[src/rtl/xadc_sample_sequencer.sv]
// xadc_sample_sequencer
// Periodically sweeps XADC aux channels VAUX0..3 over the DRP port. Each sweep
// result is packed into a 32-bit word for the AXI4-Lite bridge, and per-channel
// spike flags are derived against a programmable threshold. DRP timeouts and
// dropped sweep ticks (overruns) are recorded in sticky status bits.
module xadc_sample_sequencer #(
  parameter int unsigned SAMPLE_PERIOD = 10000,
  parameter int unsigned DRP_TIMEOUT   = 64,
  parameter logic [6:0]  BASE_ADDR     = 7'h10
) (
  input  logic        S_AXI_ACLK,
  input  logic        S_AXI_ARESETN,
  input  logic        enable,
  input  logic [11:0] threshold,
  output logic        drp_den,
  output logic [6:0]  drp_daddr,
  output logic        drp_dwe,
  output logic [15:0] drp_di,
  input  logic [15:0] drp_do,
  input  logic        drp_drdy,
  output logic [31:0] net_out,
  output logic        net_out_valid,
  output logic [3:0]  spike_bits,
  output logic [15:0] sample_count,
  output logic [1:0]  status
);

  localparam int PW = $clog2(SAMPLE_PERIOD + 1);
  localparam int TW = $clog2(DRP_TIMEOUT + 1);
  localparam logic [PW-1:0] PERIOD_LAST  = PW'(SAMPLE_PERIOD - 1);
  localparam logic [PW-1:0] PERIOD_ONE   = PW'(1);
  localparam logic [TW-1:0] TIMEOUT_LAST = TW'(DRP_TIMEOUT - 1);
  localparam logic [TW-1:0] TIMEOUT_ONE  = TW'(1);

  typedef enum logic [2:0] {
    IDLE     = 3'd0,
    REQ      = 3'd1,
    WAIT_RDY = 3'd2,
    NEXT     = 3'd3,
    PUBLISH  = 3'd4
  } state_t;

  state_t        state_r;
  state_t        state_next_s;
  logic [PW-1:0] period_cnt_r;
  logic [TW-1:0] wait_cnt_r;
  logic [1:0]    ch_r;
  logic [1:0]    ch_next_s;
  logic          abort_r;
  logic [11:0]   chan_r [4];

  logic          tick_s;
  logic          capture_s;
  logic          timeout_s;
  logic          done_s;
  logic          stop_s;
  logic          overrun_s;
  logic          den_next_s;
  logic          publish_s;
  logic [3:0]    spike_next_s;
  logic [31:0]   net_next_s;
  logic          unused_do_s;

  // The DRP write side is never used; the low nibble of read data carries no sample bits.
  assign drp_dwe     = 1'b0;
  assign drp_di      = 16'h0000;
  assign unused_do_s = ^drp_do[3:0];

  assign tick_s    = enable && (period_cnt_r == PERIOD_LAST);
  assign capture_s = (state_r == WAIT_RDY) && drp_drdy;
  assign timeout_s = (state_r == WAIT_RDY) && !drp_drdy && (wait_cnt_r == TIMEOUT_LAST);
  assign done_s    = capture_s || timeout_s;
  assign stop_s    = abort_r || !enable;
  assign overrun_s = tick_s && (state_r != IDLE);

  // Sweep-start period counter; parked at zero whenever sweeping is disabled.
  always_ff @(posedge S_AXI_ACLK or negedge S_AXI_ARESETN) begin
    if (!S_AXI_ARESETN) begin
      period_cnt_r <= '0;
    end else if (!enable || (period_cnt_r == PERIOD_LAST)) begin
      period_cnt_r <= '0;
    end else begin
      period_cnt_r <= period_cnt_r + PERIOD_ONE;
    end
  end

  // FSM state register.
  always_ff @(posedge S_AXI_ACLK or negedge S_AXI_ARESETN) begin
    if (!S_AXI_ARESETN) begin
      state_r <= IDLE;
    end else begin
      state_r <= state_next_s;
    end
  end

  // FSM next-state logic; a disable mid-sweep lets the current read finish, then idles.
  always_comb begin
    state_next_s = state_r;
    case (state_r)
      IDLE: begin
        if (tick_s) state_next_s = REQ;
        else        state_next_s = IDLE;
      end
      REQ: state_next_s = WAIT_RDY;
      WAIT_RDY: begin
        if (done_s) begin
          if (stop_s) state_next_s = IDLE;
          else        state_next_s = NEXT;
        end else begin
          state_next_s = WAIT_RDY;
        end
      end
      NEXT: begin
        if (stop_s)              state_next_s = IDLE;
        else if (ch_r == 2'd3)   state_next_s = PUBLISH;
        else                     state_next_s = REQ;
      end
      PUBLISH: state_next_s = IDLE;
      default: state_next_s = IDLE;
    endcase
  end

  // FSM output decode: next-cycle values for the registered DRP and publish outputs.
  always_comb begin
    den_next_s = (state_next_s == REQ);
    publish_s  = (state_r == PUBLISH);
    if ((state_r == IDLE) && tick_s) begin
      ch_next_s = 2'd0;
    end else if ((state_r == NEXT) && (state_next_s == REQ)) begin
      ch_next_s = ch_r + 2'd1;
    end else begin
      ch_next_s = ch_r;
    end
    for (int i = 0; i < 4; i++) begin
      spike_next_s[i] = (chan_r[i] >= threshold);
    end
    net_next_s = {chan_r[3][11:4], chan_r[2][11:4], chan_r[1][11:4], chan_r[0][11:4]};
  end

  // Remembers that enable dropped during a sweep so the sweep is abandoned.
  always_ff @(posedge S_AXI_ACLK or negedge S_AXI_ARESETN) begin
    if (!S_AXI_ARESETN) begin
      abort_r <= 1'b0;
    end else if (state_r == IDLE) begin
      abort_r <= 1'b0;
    end else if (!enable) begin
      abort_r <= 1'b1;
    end else begin
      abort_r <= abort_r;
    end
  end

  // Cycles spent waiting for drdy on the current read.
  always_ff @(posedge S_AXI_ACLK or negedge S_AXI_ARESETN) begin
    if (!S_AXI_ARESETN) begin
      wait_cnt_r <= '0;
    end else if (state_r == WAIT_RDY) begin
      wait_cnt_r <= wait_cnt_r + TIMEOUT_ONE;
    end else begin
      wait_cnt_r <= '0;
    end
  end

  // Channel index and DRP request outputs; the address holds between reads.
  always_ff @(posedge S_AXI_ACLK or negedge S_AXI_ARESETN) begin
    if (!S_AXI_ARESETN) begin
      ch_r      <= 2'd0;
      drp_den   <= 1'b0;
      drp_daddr <= 7'h00;
    end else begin
      ch_r    <= ch_next_s;
      drp_den <= den_next_s;
      if (den_next_s) begin
        drp_daddr <= BASE_ADDR + {5'b00000, ch_next_s};
      end else begin
        drp_daddr <= drp_daddr;
      end
    end
  end

  // Per-channel sample slots; a timed-out read leaves the old sample in place.
  always_ff @(posedge S_AXI_ACLK or negedge S_AXI_ARESETN) begin
    if (!S_AXI_ARESETN) begin
      for (int i = 0; i < 4; i++) begin
        chan_r[i] <= 12'h000;
      end
    end else if (capture_s) begin
      chan_r[ch_r] <= drp_do[15:4];
    end
  end

  // Publish the completed sweep: word, spike flags and sweep count move together.
  always_ff @(posedge S_AXI_ACLK or negedge S_AXI_ARESETN) begin
    if (!S_AXI_ARESETN) begin
      net_out       <= 32'h0000_0000;
      net_out_valid <= 1'b0;
      spike_bits    <= 4'h0;
      sample_count  <= 16'h0000;
    end else begin
      net_out_valid <= publish_s;
      if (publish_s) begin
        net_out      <= net_next_s;
        spike_bits   <= spike_next_s;
        sample_count <= sample_count + 16'd1;
      end else begin
        net_out      <= net_out;
        spike_bits   <= spike_bits;
        sample_count <= sample_count;
      end
    end
  end

  // Sticky error flags: [0] DRP read timeout, [1] sweep tick dropped while busy.
  always_ff @(posedge S_AXI_ACLK or negedge S_AXI_ARESETN) begin
    if (!S_AXI_ARESETN) begin
      status <= 2'b00;
    end else begin
      status <= status | {overrun_s, timeout_s};
    end
  end

endmodule

[config.mk]
export PLATFORM = asap7
export DESIGN_NAME = xadc_sample_sequencer
export DESIGN_NICKNAME = d
export VERILOG_FILES = /design/src/rtl/xadc_sample_sequencer.sv
export SDC_FILE = /design/constraint.sdc
export NUM_CORES = 1
export LEC_CHECK = 0
export BUFFER_PORTS_ARGS = -buffer_cell BUFx2_ASAP7_75t_R
export CELL_PAD_IN_SITES_DETAIL_PLACEMENT = 1
export CELL_PAD_IN_SITES_GLOBAL_PLACEMENT = 2
export CORE_MARGIN = 0.75
export CORE_UTILIZATION = 36
export CORNER = BC
export DETAILED_ROUTE_END_ITERATION = 16
export PLACE_DENSITY_LB_ADDON = 0.1
export SYNTH_ARGS = -nofsm -noshare
export SYNTH_HDL_FRONTEND = slang
export SYNTH_SLANG_ARGS = --single-unit
[constraint.sdc]
# times in ps, capacitances in fF
create_clock -name S_AXI_ACLK -period 220 [get_ports S_AXI_ACLK]
set_clock_uncertainty 10 [all_clocks]
set_input_delay 44 -clock S_AXI_ACLK [delete_from_list [all_inputs] [get_ports S_AXI_ACLK]]
set_output_delay 44 -clock S_AXI_ACLK [all_outputs]
set_load 1 [all_outputs]
[asap7_excerpts/config.mk]
# Excerpt of asap7/config.mk
# The design's config.mk overrides what is set with ?=.
export DONT_USE_CELLS          = *x1p*_ASAP7* *xp*_ASAP7*
export DONT_USE_CELLS          += SDF* ICG*
export IO_PLACER_H             ?= M4
export IO_PLACER_V             ?= M5
export PLACE_DENSITY ?= 0.60
export MIN_ROUTING_LAYER       ?= M2
export MIN_CLK_ROUTING_LAYER   ?= M4
export MAX_ROUTING_LAYER       ?= M7
[asap7_excerpts/tech.lef]
# Excerpt of asap7/lef/asap7_tech_1x_201209.lef
LAYER M1
  TYPE ROUTING ;
  DIRECTION VERTICAL ;
  PITCH 0.036 ;
  WIDTH 0.018 ;
END M1
LAYER M2
  TYPE ROUTING ;
  DIRECTION HORIZONTAL ;
  WIDTH 0.018 ;
  PITCH 0.045 0.036 ;
END M2
LAYER M3
  TYPE ROUTING ;
  DIRECTION VERTICAL ;
  PITCH 0.036 ;
  WIDTH 0.018 ;
END M3
LAYER M4
  TYPE ROUTING ;
  DIRECTION HORIZONTAL ;
  PITCH 0.048 ;
  WIDTH 0.024 ;
END M4
LAYER M5
  TYPE ROUTING ;
  DIRECTION VERTICAL ;
  PITCH 0.048 ;
  WIDTH 0.024 ;
END M5
LAYER M6
  TYPE ROUTING ;
  DIRECTION HORIZONTAL ;
  PITCH 0.064 ;
  WIDTH 0.032 ;
END M6
LAYER M7
  TYPE ROUTING ;
  DIRECTION VERTICAL ;
  PITCH 0.064 ;
  WIDTH 0.032 ;
  TYPE ROUTING ;
  DIRECTION VERTICAL ;
END M7
# Excerpt of asap7/lef/asap7sc7p5t_28_R_1x_220121a.lef
SITE asap7sc7p5t
  CLASS CORE ;
  SIZE 0.054 BY 0.270 ;
END asap7sc7p5t
[asap7_excerpts/setRC.tcl]
# Excerpt of asap7/setRC.tcl
# Resistance in kohm and capacitance in fF, per um of wire. Final timing uses extracted values instead.
set_layer_rc -layer M2 -resistance 4.62311E-02 -capacitance 1.84542E-01
set_layer_rc -layer M3 -resistance 3.63251E-02 -capacitance 1.53955E-01
set_layer_rc -layer M4 -resistance 2.03083E-02 -capacitance 1.89434E-01
set_layer_rc -layer M5 -resistance 1.93005E-02 -capacitance 1.71593E-01
set_layer_rc -layer M6 -resistance 1.18619E-02 -capacitance 1.76146E-01
set_layer_rc -layer M7 -resistance 1.25311E-02 -capacitance 1.47030E-01
set_wire_rc -signal -resistance 3.23151E-02 -capacitance 1.73323E-01
set_wire_rc -clock -resistance 5.13971E-02 -capacitance 1.44549E-01
[asap7_excerpts/cells.lib]
/* An excerpt, not the whole library; the values are those that the flow read. Cells: for some kinds
   of gate, the type with the most total area after synthesis of run 1. Some cells of the worst
   setup path after layout of run 1 are included. Delay tables are given for some arcs of that path,
   cut to the rows and columns near its slews and loads. The other tables are samples, cut to their
   first index points. All files have the units and conditions of the first. Everything else is left
   out. */
/* asap7/lib/NLDM/asap7sc7p5t_AO_RVT_FF_nldm_211120.lib.gz */
library (asap7sc7p5t_AO_RVT_FF_nldm_211120) {
  delay_model : table_lookup;
  capacitive_load_unit (1,ff);
  leakage_power_unit : "1pW";
  time_unit : "1ps";
  voltage_unit : "1V";
  nom_temperature : 0;
  nom_voltage : 0.77;
  operating_conditions (PVT_0P77V_0C) {
    process : 1;
    temperature : 0;
    voltage : 0.77;
  }
  lu_table_template (delay_template_7x7_x1) {
    variable_1 : input_net_transition;
    variable_2 : total_output_net_capacitance;
  }
  cell (AO21x1_ASAP7_75t_R) {
    area : 0.08748;
    pin (Y) {
      direction : output;
      function : "(A1 * A2) + (B)";
      max_capacitance : 46.08;
      timing () {
        related_pin : "A2";
        timing_sense : positive_unate;
        timing_type : combinational;
        cell_rise (delay_template_7x7_x1) {
          index_1 ("20, 40, 80");
          index_2 ("0.72, 1.44, 2.88");
          values ( \
            "15.9433, 18.2661, 22.3658", \
            "18.6427, 20.9522, 25.113", \
            "22.2918, 24.644, 28.7704" \
          );
        }
      }
    }
    pin (A1) {
      direction : input;
      capacitance : 0.620008;
      rise_capacitance : 0.620008;
      fall_capacitance : 0.611597;
    }
    pin (A2) {
      direction : input;
      capacitance : 0.634173;
      rise_capacitance : 0.634173;
      fall_capacitance : 0.634001;
    }
    pin (B) {
      direction : input;
      capacitance : 0.634463;
      rise_capacitance : 0.626818;
      fall_capacitance : 0.634463;
    }
  }
}
/* asap7/lib/NLDM/asap7sc7p5t_INVBUF_RVT_FF_nldm_220122.lib.gz */
library (asap7sc7p5t_INVBUF_RVT_FF_nldm_211120) {
  lu_table_template (delay_template_7x7_x1) {
    variable_1 : input_net_transition;
    variable_2 : total_output_net_capacitance;
  }
  cell (BUFx3_ASAP7_75t_R) {
    area : 0.08748;
    pin (Y) {
      direction : output;
      function : "A";
      max_capacitance : 92.16;
      timing () {
        related_pin : "A";
        timing_sense : positive_unate;
        timing_type : combinational;
        cell_fall (delay_template_7x7_x1) {
          index_1 ("10, 20, 40");
          index_2 ("1.44, 2.88, 5.76");
          values ( \
            "13.7892, 15.4008, 18.1104", \
            "16.8735, 18.4813, 21.196", \
            "21.4569, 23.1935, 26.0286" \
          );
        }
      }
    }
    pin (A) {
      direction : input;
      capacitance : 0.693513;
      rise_capacitance : 0.693366;
      fall_capacitance : 0.693513;
    }
  }
  cell (BUFx6f_ASAP7_75t_R) {
    area : 0.1458;
    pin (Y) {
      direction : output;
      function : "A";
      max_capacitance : 184.32;
      timing () {
        related_pin : "A";
        timing_sense : positive_unate;
        timing_type : combinational;
        cell_rise (delay_template_7x7_x1) {
          index_1 ("10, 20");
          index_2 ("11.52, 23.04, 46.08");
          values ( \
            "17.3573, 22.7503, 33.1754", \
            "19.9247, 25.3504, 35.7968" \
          );
        }
      }
    }
    pin (A) {
      direction : input;
      capacitance : 1.33316;
      rise_capacitance : 1.33316;
      fall_capacitance : 1.32962;
    }
  }
  cell (INVx1_ASAP7_75t_R) {
    area : 0.04374;
    pin (Y) {
      direction : output;
      function : "!A";
      max_capacitance : 46.08;
      timing () {
        related_pin : "A";
        timing_sense : negative_unate;
        timing_type : combinational;
        cell_rise (delay_template_7x7_x1) {
          index_1 ("5, 10");
          index_2 ("0.72, 1.44");
          values ( \
            "5.14806, 7.10554", \
            "6.61307, 8.77241" \
          );
        }
      }
    }
    pin (A) {
      direction : input;
      capacitance : 0.683716;
      rise_capacitance : 0.683678;
      fall_capacitance : 0.683716;
    }
  }
}
/* asap7/lib/NLDM/asap7sc7p5t_SIMPLE_RVT_FF_nldm_211120.lib.gz */
library (asap7sc7p5t_SIMPLE_RVT_FF_nldm_250407) {
  lu_table_template (delay_template_7x7) {
    variable_1 : input_net_transition;
    variable_2 : total_output_net_capacitance;
  }
  cell (AND4x1_ASAP7_75t_R) {
    area : 0.10206;
    pin (Y) {
      direction : output;
      function : "(A * B * C * D)";
      max_capacitance : 46.08;
      timing () {
        related_pin : "D";
        timing_sense : positive_unate;
        timing_type : combinational;
        cell_rise (delay_template_7x7) {
          index_1 ("10, 20, 40, 80");
          index_2 ("0.72, 1.44, 2.88");
          values ( \
            "22.1376, 25.022, 29.858", \
            "23.1777, 26.0617, 30.894", \
            "24.6138, 27.5692, 32.4811", \
            "26.7493, 29.7651, 34.758" \
          );
        }
      }
    }
    pin (A) {
      direction : input;
      capacitance : 0.65759;
      rise_capacitance : 0.656388;
      fall_capacitance : 0.65759;
    }
    pin (B) {
      direction : input;
      capacitance : 0.613859;
      rise_capacitance : 0.613859;
      fall_capacitance : 0.603316;
    }
    pin (C) {
      direction : input;
      capacitance : 0.612111;
      rise_capacitance : 0.612111;
      fall_capacitance : 0.600632;
    }
    pin (D) {
      direction : input;
      capacitance : 0.630056;
      rise_capacitance : 0.630056;
      fall_capacitance : 0.617848;
    }
  }
  cell (NAND2x1_ASAP7_75t_R) {
    area : 0.08748;
    cell_leakage_power : 73.0228;
    leakage_power () {
      value : 73.0228;
    }
    pin (Y) {
      direction : output;
      function : "(!A) + (!B)";
      max_capacitance : 46.08;
    }
    pin (A) {
      direction : input;
      capacitance : 1.07898;
      rise_capacitance : 1.07898;
      fall_capacitance : 1.04531;
    }
    pin (B) {
      direction : input;
      capacitance : 1.08055;
      rise_capacitance : 1.07894;
      fall_capacitance : 1.08055;
    }
  }
  cell (XNOR2x2_ASAP7_75t_R) {
    area : 0.16038;
    cell_leakage_power : 154.365;
    leakage_power () {
      value : 154.365;
    }
    pin (Y) {
      direction : output;
      function : "(A * B) + (!A * !B)";
      max_capacitance : 92.16;
    }
    pin (A) {
      direction : input;
      capacitance : 1.08224;
      rise_capacitance : 1.07583;
      fall_capacitance : 1.08224;
    }
    pin (B) {
      direction : input;
      capacitance : 1.01434;
      rise_capacitance : 1.01434;
      fall_capacitance : 0.918217;
    }
  }
}
/* asap7/lib/NLDM/asap7sc7p5t_SEQ_RVT_FF_nldm_220123.lib */
library (asap7sc7p5t_SEQ_RVT_FF_nldm_220123) {
  lu_table_template (delay_template_7x7) {
    variable_1 : input_net_transition;
    variable_2 : total_output_net_capacitance;
  }
  power_lut_template (passive_power_template_7x1) {
    variable_1 : input_transition_time;
  }
  cell (DFFASRHQNx1_ASAP7_75t_R) {
    area : 0.37908;
    leakage_power () {
      value : 190.671;
    }
    pin (QN) {
      direction : output;
      function : "IQN";
      max_capacitance : 46.08;
      timing () {
        related_pin : "CLK";
        timing_sense : non_unate;
        timing_type : rising_edge;
        cell_fall (delay_template_7x7) {
          index_1 ("5, 10, 20, 40");
          index_2 ("2.88, 5.76");
          values ( \
            "46.7566, 56.3899", \
            "48.2945, 57.9249", \
            "51.0991, 60.73", \
            "55.2367, 64.8754" \
          );
        }
      }
    }
    pin (CLK) {
      direction : input;
      capacitance : 0.503152;
      rise_capacitance : 0.503152;
      fall_capacitance : 0.502958;
      internal_power () {
        when : "(!D * !RESETN * !SETN * !QN)";
        rise_power (passive_power_template_7x1) {
          index_1 ("5, 10");
          values ( \
            "0.3345, 0.32966" \
          );
        }
      }
    }
    pin (D) {
      direction : input;
      capacitance : 0.623429;
      rise_capacitance : 0.623429;
      fall_capacitance : 0.620511;
    }
    pin (RESETN) {
      direction : input;
      capacitance : 0.802909;
      rise_capacitance : 0.802909;
      fall_capacitance : 0.800303;
    }
    pin (SETN) {
      direction : input;
      capacitance : 1.16446;
      rise_capacitance : 1.16211;
      fall_capacitance : 1.16446;
    }
    ff (IQN,IQNN) {
      clear : "!SETN";
      clocked_on : "CLK";
      next_state : "!D";
      preset : "!RESETN";
    }
  }
}
### Yosys cells after proc, flatten, opt, wreduce, memory -nomap -nowiden

Cells that the tools add are included.
W data, S select, Z words.

* register bits: 138
* logic and storage cells: 68
* input port bits: 32
* output and inout port bits: 80

* order comparisons: 6
* bitwise operators: 2
* add/subtract/negate cells: 5
* equality and inequality tests: 9
* reduce and logical (&&, ||, !) cells: 15
* mux-type cells: 15

Operator list (number)
* $bwmux W48: 1
* $ge A12 B12 Y1: 4
* $demux W12 S2: 1
* $add A16 B1 Y16 const B: 1
* $add A14 B1 Y14 const B: 1
* $eq A14 B14 Y1 const B: 1
* $mux W14: 1
* $mux W12: 1
* $pmux W3 S4: 1
* $mux W3: 3
* $logic_and A1 B1 Y1: 8
* $add A7 B1 Y7 const B: 1
* $eq A7 B6 Y1 const B: 1
* $mux W7: 1
* $add A5 B2 Y6 const A: 1
* $eq A3 B1 Y1 const B: 2
* $eq A3 B2 Y1 const B: 2
* $mux W2: 3
* $eq A3 B3 Y1 const B: 1
* $ge A3 B3 Y1 const B: 1
* $logic_not A3 Y1: 1
* $logic_or A1 B1 Y1: 3
* $lt A3 B1 Y1 const B: 1
* $mux W1: 3
* other kinds (7): 8

### Longest topological paths before layout

Gate-level depths: netlist of run 1.

* depth in word-level cells: 11
* mapped depth: 7
* gate-level depth less buffers: 5

### Least setup slack after synthesis of run 1

Ideal clock, no wire load.

* path type: register to register
* start: reg state_r[1]
* end: reg chan_r[10] (netlist bit)
* data required time: 195.3 ps
* period minus slack after synthesis: 216.1 ps
* stages on the path, launching flop included: 8
* setup slack: 3.9 ps
* path buffers: 2
* arrival: 191.5 ps
* library setup time: 14.7 ps
* cells stage by stage: DFFASRHQNx1 INVx1 AND3x1 BUFx2 NAND3x1 BUFx2 NAND2x1 OA21x2

* longest elaborated chain between the ends: 2

RTL lines
* start, declared: line 43 `state_t state_r;`
* start signal, assigned: line 92 `state_r <= state_next_s;`
* $eq A3 B2 Y1: line 70 `assign capture_s = (state_r == WAIT_RDY) && drp_drdy;`
* $logic_and A1 B1 Y1: line 70
* end signal, assigned by index: line 188 `chan_r[ch_r] <= drp_do[15:4];`
* end, declared: line 50 `logic [11:0] chan_r [4];`

Every way passes these cells.
A chain may end at the register's enable or synchronous reset.

### Final worst setup path of run 1

* start: reg state_r[1]
* end: reg chan_r[34] (netlist bit)

Same word-level chain as after synthesis.

### Use of the excerpt's cells after synthesis of run 1

Cells by type
* DFFASRHQNx1: number 134, total area 50.797 µm²
* NAND2x1: number 63, total area 5.511 µm²
* XNOR2x2: number 32, total area 5.132 µm²
* AO21x1: number 53, total area 4.636 µm²
* INVx1: number 72, total area 3.149 µm²
* AND4x1: number 8, total area 0.816 µm²
* BUFx3: number 1, total area 0.087 µm²
* types not in the excerpt (25): number 301, total area 29.422 µm²
* all cells: number 664, total area 99.552 µm²

### Slew, load and delay along the final worst setup path of run 1

With extracted wires. A load is pins plus wire; the timer also models wire resistance, so a delay can differ from the table's value at that load.

* path type: register to register
* clock arrival at the launching flip-flop: 61.5 ps

Arc by arc
* DFFASRHQNx1: timing arc CLK->QN, transitions rise->fall, wire delay to the input 0.0 ps, slew at the input 11.4 ps, fanout 2, load capacitance 2.93 fF, cell delay 48.7 ps
* BUFx3: timing arc A->Y, transitions fall->fall, wire delay to the input 0.2 ps, slew at the input 27.4 ps, fanout 4, load capacitance 3.32 fF, cell delay 20.5 ps
* INVx1: timing arc A->Y, transitions fall->rise, wire delay to the input 0.3 ps, slew at the input 9.8 ps, fanout 1, load capacitance 0.82 fF, cell delay 6.8 ps
* AND3x1: timing arc A->Y, transitions rise->rise, wire delay to the input 0.1 ps, slew at the input 7.9 ps, fanout 5, load capacitance 4.50 fF, cell delay 27.9 ps
* AND4x1: timing arc D->Y, transitions rise->rise, wire delay to the input 0.7 ps, slew at the input 32.2 ps, fanout 1, load capacitance 1.41 fF, cell delay 26.8 ps
* BUFx6f: timing arc A->Y, transitions rise->rise, wire delay to the input 0.1 ps, slew at the input 15.1 ps, fanout 24, load capacitance 25.06 fF, cell delay 18.9 ps
* AO21x1: timing arc A2->Y, transitions rise->rise, wire delay to the input 13.7 ps, slew at the input 51.4 ps, fanout 1, load capacitance 0.73 fF, cell delay 19.7 ps

* arrival: 246.2 ps
* data required time: 255.8 ps
* setup slack: 9.6 ps

==> reports/results.tsv, run 1 <==
metric	value	unit
slew_headroom	0.710	
synthAdderAreaFrac	0.00527	
p_leak	66.1	nW
synth_compound_area_frac	0.152	
p_sw	0.000823	W
seq_power_share	0.387	
num_io_pins	112	
synthXorXnorAreaFrac	0.0615	
max_stage_delay	49	ps
syn_inst	664	
drt-m2-wl	812	um
hold_viol_final	0	
tns	0	ps
cp_cell_sequence	BUFx3 > INVx1 > AND3x1 > AND4x1 > BUFx6f > AO21x1	
fmax	4750	MHz
whs_endpoint	chan_r[38]$_DFFE_PN0P_	
r2r-end	chan_r[34]$_DFFE_PN0P_	
clkPwrFrac	0.347	
dp_hpwl	1.51	mm
via_per_inst	6.29	
synth_most_common_cell	DFFASRHQNx1	
die_width	18.1	um
rows	61	
top_layer_used	M5	
pwr-share-comb	0.265	
gp_congestion	0.541	
grt_first_pass_wirelength	3.31	mm
fill_cells	1728	
numCtsBuffers	17	
ys_seq_area_frac	0.510	
syn_area_per_cell	0.150	sq um
first_pass_iters	4	
syn_area	99.6	sq um
drc	0	
swShare	0.301	
status	finished clean	
ys_async_sr_fraction	1.00	
design_area	122	sq um
grt_start_max_net_pins	32	
path_buf_inv	3	
track_usage	0.0798	
start_kind	flip-flop	
crit_type	flip-flop to flip-flop	
r2r_start	state_r[1]$_DFF_PN0_	
cp_slowest_cell	DFFASRHQNx1	
clock_latency	63	ps
wl_per_cell	1.97	um
vdd_drop_max	8190	uV
finalCriticalPeriod	210	ps
setup_violations	0	
synth_warnings	1	
rsz0062_at_grt	false	
overflow	0	
r2r_slack	10	ps
grt_pass1_vias	6660	
antennaDiodeCount	0	
vias	6659	
critPathRequiredTime	256	ps
hold_depth	3	
tritoncts	done	
route.antenna.remaining_nets	0	
yosys-top-cells-count	DFFASRHQNx1, INVx1, NAND2x1, AO21x1, BUFx2	
wl_m4	104	um
placed_area	115	sq um
ys_types	32	
hold_start	drp_do[6]	
clockBufferDepth	2	
cts.clk_slew.worst_paths	12	ps
final_util	0.448	
portBuffers	86	
path_max_fanout	24	
ys_ff_latch	134	
drive_above_1_share	0.344	
p_total	0.00274	W
power_density	22400	mW/mm^2
dieArea	329	sq um
drt-initial-drc-count	113	
area_growth	22.8	%
coreArea	273	sq um
drv_slew	0	
clockRootBuffer	BUFx4	
hp-class	input port to flip-flop	
p_int	0.00191	W
synth_comb_area_leader	simple AND/OR/NAND/NOR gates	
fin_crit_sh	0.956	
worstPathArrival	246	ps
max_cap_viol_count	0	
synth.largest_area_cell	DFFASRHQNx1	
reg2reg_depth	6	
tightest_slew	92.7	ps
synth-main-ff-cell	DFFASRHQNx1	
yosys.area_share.simple	0.201	
nNetsFinal	957	
m3_length	1.10	mm
drt_wl_total	2.08	mm
clock-sinks	134	
start_util	0.365	
synth_top_cell_area_share	0.510	
crit_family	simple AND/OR/NAND/NOR gates	
synth_area_leaders	DFFASRHQNx1, NAND2x1, XNOR2x2, OA21x2, AO21x1	
htree_levels	4	
die_h	18.1	um
cp-end-kind	flip-flop	
[what timing repair did]
| item | CTS | global route |
|---|---|---|
| gates resized for setup | 1 | 1 |
| pin swaps | 0 | 1 |
| setup buffers | 0 | 3 |
| hold endpoints to repair | 86 | 4 |
| endpoints found under the setup margin | 2 | 4 |
| hold buffers | 24 | 3 |
[worst max-delay path by stage]
stage / start / end / slack (ps) / cells after the start
after global routing: state_r[0]$_DFF_PN0_ / sample_count[14]$_DFFE_PN0P_ / 4 / 5
after floorplan: state_r[1]$_DFF_PN0_ / chan_r[10]$_DFFE_PN0P_ / 4 / 7
final: state_r[1]$_DFF_PN0_ / chan_r[34]$_DFFE_PN0P_ / 10 / 6
after detailed placement: state_r[0]$_DFF_PN0_ / sample_count[14]$_DFFE_PN0P_ / -2 / 5
after CTS: state_r[0]$_DFF_PN0_ / sample_count[14]$_DFFE_PN0P_ / 0.4 / 5
after global placement: state_r[0]$_DFF_PN0_ / sample_count[14]$_DFFE_PN0P_ / 3 / 5
[worst min-delay path: cells and delay by family]
| kind | cells | cell delay (ps) |
|---|---|---|
| AO/OA/AOI/OAI | 1 | 16 |
| buffers and inverters | 2 | 26 |
[power by group through the flow]
stage	logic, W	clock network, W	registers, W
global placement	0.000716	0	0.00108
floorplan	0.000509	0	0.00107
global route	0.000769	0.000996	0.00107
CTS	0.000736	0.000967	0.00106
detailed placement	0.000722	0	0.00108
finish	0.000726	0.000951	0.00106
[sequential cells by signal, summed over array words and instances (netlist names)]
register	count
drp_den	1
wait_cnt_r	7
abort_r	1
net_out	32
spike_bits	4
drp_daddr	3
net_out_valid	1
sample_count	16
period_cnt_r	14
state_r	3
ch_r	2
chan_r	48
status	2
[metrics by stage]
stage               cells  hold WS (ps)  setup WS (ps)
global placement      998          27.2           2.76
detailed placement    998          27.6          -2.18
floorplan             817          17.1           3.89
global route         1059         0.197           3.72
finish               1059          2.09           9.63
CTS                  1053         0.136          0.380
[layer usage]
metal / vias up / global-route usage
M4: 78 / 0.0179
M1: 2530 / -
M5: 0 / 0.0257
M6: 0 / 0
M7: - / 0
M3: 252 / 0.174
M2: 3799 / 0.172
[layout by cell type (no fill, tap or decap), types with 5 or more instances in the layout]
cell type    count
BUFx6f          10
OA22x2           8
OR3x1           27
AND4x1           8
BUFx2          113
NAND2x1         63
OR2x2           23
AND3x1          15
DFFASRHQNx1    134
NOR2x1          47
AND2x2          17
TIEHIx1        134
TIELOx1         21
AO221x1          5
AO21x1          53
AO22x1           6
BUFx10          16
OA211x2          9
BUFx3           18
OAI21x1          5
INVx1           71
OA21x2          48
XNOR2x2         32
OR4x1            9
[final cells by class]
type                       count  area (sq um)  share of cell area
clock inverter                10         0.846             0.00691
sequential                   134          50.8               0.415
tie                          155          6.78              0.0554
clock buffer                  21          4.14              0.0339
inverter                      72          3.16              0.0259
timing repair buffer         140          11.2              0.0916
multi-input combinational    405          41.8               0.342
tap                          122          3.56              0.0291
[logic make-up after synthesis]
logic type / count (synthesis)
and+or+nand+nor: 221
DFF: 134
adders and majority gates: 4
other: 2
AOI/OAI and AO/OA: 142
buffers and inverters: 123
xor gates and xnor gates: 38
(Power assumes the default switching activity.)
==> inputs of run 2 (changes only) <==
Settings changed: CORE_UTILIZATION 36 to 39.
Clock period 220 ps to 240 ps, I/O delays scaled along.
==> reports/results.tsv, run 2 (synthesis results as in run 1) <==
metric	value	unit
reg_top3	chan_r: 48 flops, net_out: 32 flops, sample_count: 16 flops	
clkPwrFrac	0.345	
crit_family	simple AND/OR/NAND/NOR gates	
tns	0	ps
rsz0062_at_grt	false	
clock_latency	62	ps
design_area	120	sq um
coreArea	249	sq um
fmax	4450	MHz
placed_area	114	sq um
max_stage_delay	58	ps
cp-end-kind	flip-flop	
route.antenna.remaining_nets	0	
pwr-share-comb	0.264	
p_int	0.00174	W
r2r_start	state_r[0]$_DFF_PN0_	
rows	58	
r2r_slack	15	ps
start_util	0.399	
hold_buffers	14	
nNetsFinal	936	
grt_pass1_vias	6562	
drv_slew	0	
finalCriticalPeriod	225	ps
drive_above_1_share	0.326	
die_width	17.5	um
gp_congestion	0.554	
portBuffers	86	
tritoncts	done	
clock-sinks	134	
numCtsBuffers	17	
p_leak	64.0	nW
start_kind	flip-flop	
fill_cells	1620	
drt-m2-wl	806	um
setup_violations	0	
seq_power_share	0.392	
status	finished clean	
htree_levels	4	
stdcell_count	1032	
cts.clk_slew.worst_paths	12	ps
cp_cell_sequence	NAND2x2 > OR2x2 > INVx2 > BUFx6f > NAND2x1 > OA21x2	
via_per_inst	6.37	
swShare	0.299	
p_sw	0.000746	W
dieArea	305	sq um
vdd_drop_max	6430	uV
grt_first_pass_wirelength	3.26	mm
top_register	chan_r	
track_usage	0.0837	
tightest_slew	114	ps
drc	0	
path_max_fanout	39	
hp-class	input port to asynchronous set/reset pin	
clockRootBuffer	BUFx4	
max_cap_viol_count	0	
m3_length	1.05	mm
post_cts_resized	0	
antennaDiodeCount	0	
num_io_pins	112	
cp_slowest_cell	DFFASRHQNx1	
area_growth	20.9	%
wl_per_cell	1.96	um
worstPathArrival	261	ps
die_h	17.5	um
fin_crit_sh	0.936	
slew_headroom	0.645	
drt-initial-drc-count	151	
dp_hpwl	1.49	mm
reg2reg_depth	6	
path_buf_inv	2	
hold_viol_final	0	
cts_setup_buffers	0	
grt_start_max_net_pins	45	
crit_type	flip-flop to flip-flop	
overflow	0	
drt_wl_total	2.03	mm
r2r-end	net_out[0]$_DFFE_PN0P_	
place_inst	987	
critPathRequiredTime	277	ps
wl_m4	109	um
power_density	20700	mW/mm^2
first_pass_iters	2	
vias	6578	
mostFrequentLayoutCells	DFFASRHQNx1, TIEHIx1, BUFx2, INVx1, NAND2x1	
largest_reg_flops	48	
clockBufferDepth	2	
-- run 2: worst max-delay path by stage --
stage                               startpoint                          end  slack [ps]  cells after the start
after floorplan           state_r[1]$_DFF_PN0_       chan_r[10]$_DFFE_PN0P_          24                      7
after global placement    state_r[0]$_DFF_PN0_  sample_count[8]$_DFFE_PN0P_          23                      6
after detailed placement  state_r[0]$_DFF_PN0_  sample_count[8]$_DFFE_PN0P_          20                      6
after CTS                 state_r[0]$_DFF_PN0_  sample_count[8]$_DFFE_PN0P_          17                      6
after global routing      state_r[0]$_DFF_PN0_  sample_count[8]$_DFFE_PN0P_          11                      6
final                     state_r[0]$_DFF_PN0_       net_out[0]$_DFFE_PN0P_          15                      6
-- run 2: final cells by class --
type | instances | area (sq um) | share of cell area
timing repair buffer | 119 | 9.49 | 0.0789
sequential | 134 | 50.8 | 0.422
tap | 116 | 3.38 | 0.0281
tie | 155 | 6.78 | 0.0563
clock inverter | 10 | 0.846 | 0.00703
inverter | 72 | 3.16 | 0.0263
multi-input combinational | 405 | 41.8 | 0.347
clock buffer | 21 | 4.13 | 0.0343
-- run 2: stage by stage --
stage	total power [W]	hold slack [ps]	setup WS (ps)	utilization
final	0.00249	0.383	15.3	0.483
after global placement	0.00164	27.2	23.3	0.459
after floorplan	0.00145	21.1	23.9	-
after detailed placement	0.00165	27.4	20.5	0.459
after CTS	0.00251	0.889	16.9	0.483
after global routing	0.00258	1.02	10.7	0.483
-- run 2: power by group through the flow --
stage	clock [W]	combinational [W]	sequential (W)
global route	0.000901	0.000695	0.000985
floorplan	0	0.000466	0.000981
global placement	0	0.000649	0.000990
CTS	0.000870	0.000666	0.000977
detailed placement	0	0.000657	0.000992
finish	0.000858	0.000657	0.000975
-- run 2: metal layers --
layer / part of all wire / up-vias / global-route usage
M3: 0.52 / 240 / 0.180
M7: 0 / - / 0
M6: 0 / 0 / 0
M4: 0.054 / 70 / 0.0222
M2: 0.40 / 3781 / 0.182
M5: 0.027 / 0 / 0.0236
M1: - / 2487 / -
==> inputs of run 3 (changes only) <==
Settings changed: BUFFER_PORTS_ARGS -buffer_cell BUFx2_ASAP7_75t_R to -buffer_cell BUFx4_ASAP7_75t_R.
Clock period 240 ps to 210 ps, I/O delays scaled along.
==> reports/results.tsv, run 3 (synthesis results as in run 1) <==
metric	value	unit
status	finished, violations left	
violations	hold timing	
coreArea	249	sq um
hp-class	input port to asynchronous set/reset pin	
drv_slew	0	
max_cap_viol_count	0	
tightest_slew	141	ps
die_width	17.5	um
vdd_drop_max	9440	uV
wl_per_cell	1.95	um
cts.clk_slew.worst_paths	12	ps
tns	0	ps
first_pass_iters	3	
dieArea	305	sq um
p_leak	71.3	nW
grt_first_pass_wirelength	3.31	mm
drive_above_1_share	0.348	
path_max_fanout	4	
worstPathArrival	242	ps
finalCriticalPeriod	206	ps
vias	6658	
cp-end-kind	flip-flop	
mostFrequentLayoutCells	DFFASRHQNx1, TIEHIx1, BUFx4, INVx1, NAND2x1	
grt_pass1_vias	6623	
rows	58	
numCtsBuffers	17	
clockBufferDepth	2	
drt_wl_total	2.06	mm
largest_reg_flops	48	
fill_cells	1646	
tritoncts	done	
drt-initial-drc-count	106	
hold_viol_final	2	
start_kind	flip-flop	
rsz0062_at_grt	true	
multiInputGateArea	41.8	sq um
via_per_inst	6.30	
gp_congestion	0.549	
reg_top3	chan_r: 48 flops, net_out: 32 flops, sample_count: 16 flops	
drc	0	
setup_violations	0	
antennaDiodeCount	0	
power_density	24200	mW/mm^2
fmax	4850	MHz
dp_hpwl	1.50	mm
clock-sinks	134	
num_io_pins	112	
seq_area	50.8	sq um
portBuffers	86	
nNetsFinal	962	
track_usage	0.0844	
route.antenna.remaining_nets	0	
die_h	17.5	um
postLayoutSetupSlackWorst	3.86	ps
fin_crit_sh	0.982	
grt_start_max_net_pins	75	
worst_hold_slack	-0.216	ps
overflow	0	
dpl_worst_slack	4.64	ps
crit_type	flip-flop to flip-flop	
area_growth	26.2	%
top_register	chan_r	
clockRootBuffer	BUFx4	
clock_latency	63	ps
critPathRequiredTime	246	ps
start_util	0.399	
slew_headroom	0.558	
final_util	0.504	
htree_levels	4	
-- run 3: routing by layer --
layer | vias to the layer above | GRT usage | routed length, um
M1 | 2539 | - | -
M2 | 3783 | 0.187 | 806
M3 | 262 | 0.178 | 1070
M4 | 74 | 0.0242 | 121
M5 | 0 | 0.0233 | 68
M6 | 0 | 0 | 0
M7 | - | 0 | 0
-- run 3: area by class of cell --
class	count	share of cell area
clock buffers	26	0.0405
clock inverters	4	0.00279
inverters	72	0.0253
multi-input cells	405	0.333
flip-flops and latches	134	0.404
well taps	116	0.0269
tie cells	155	0.0540
repair buffers	145	0.113
-- run 3: what timing repair did --
action	4_1_cts	5_1_grt
setup buffers	0	4
resized for setup	0	4
hold endpoints to repair	108	0
hold buffers	15	0
endpoints found under the setup margin	0	17
-- run 3: worst paths after layout --
kind	startpoint	end	slack (ps)	cells past startpoint
max in group asynchronous	S_AXI_ARESETN	status[0]$_DFF_PN0_	140	3
hold / removal	S_AXI_ARESETN	chan_r[9]$_DFFE_PN0P_	-0.2	3
hold reg to reg	status[1]$_DFF_PN0_	status[1]$_DFF_PN0_	28	1
setup / recovery	period_cnt_r[0]$_DFF_PN0_	period_cnt_r[10]$_DFF_PN0_	4	5
min in group S_AXI_ACLK	drp_do[4]	chan_r[24]$_DFFE_PN0P_	2	3
setup reg to reg	period_cnt_r[0]$_DFF_PN0_	period_cnt_r[10]$_DFF_PN0_	4	5
-- run 3: where the power goes --
group | leakage (nW) | switching [W] | internal (W)
Sequential | 15.3 | 0.0000997 | 0.00100
Clock | 5.08 | 0.000389 | 0.000685
Combinational | 50.9 | 0.000349 | 0.000514
Total | 71.3 | 0.000838 | 0.00220
-- run 3: stage by stage --
step | hold WS (ps) | total power (W) | cell area [sq um] | std cells
finish | -0.216 | 0.00304 | 126 | 1057
global route | 0.0664 | 0.00314 | 126 | 1057
CTS | 1.21 | 0.00306 | 125 | 1053
detailed placement | 27.4 | 0.00198 | 119 | 1008
global placement | 27.2 | 0.00197 | 119 | 1008
floorplan | 15.1 | 0.00166 | 106 | 817
-- run 3: critical path, stage by stage (launching register included) --
cell         delay, ps
DFFASRHQNx1         46
OR5x1               43
OR4x1               35
OR3x1               27
NAND2x1              9
AND3x1              18
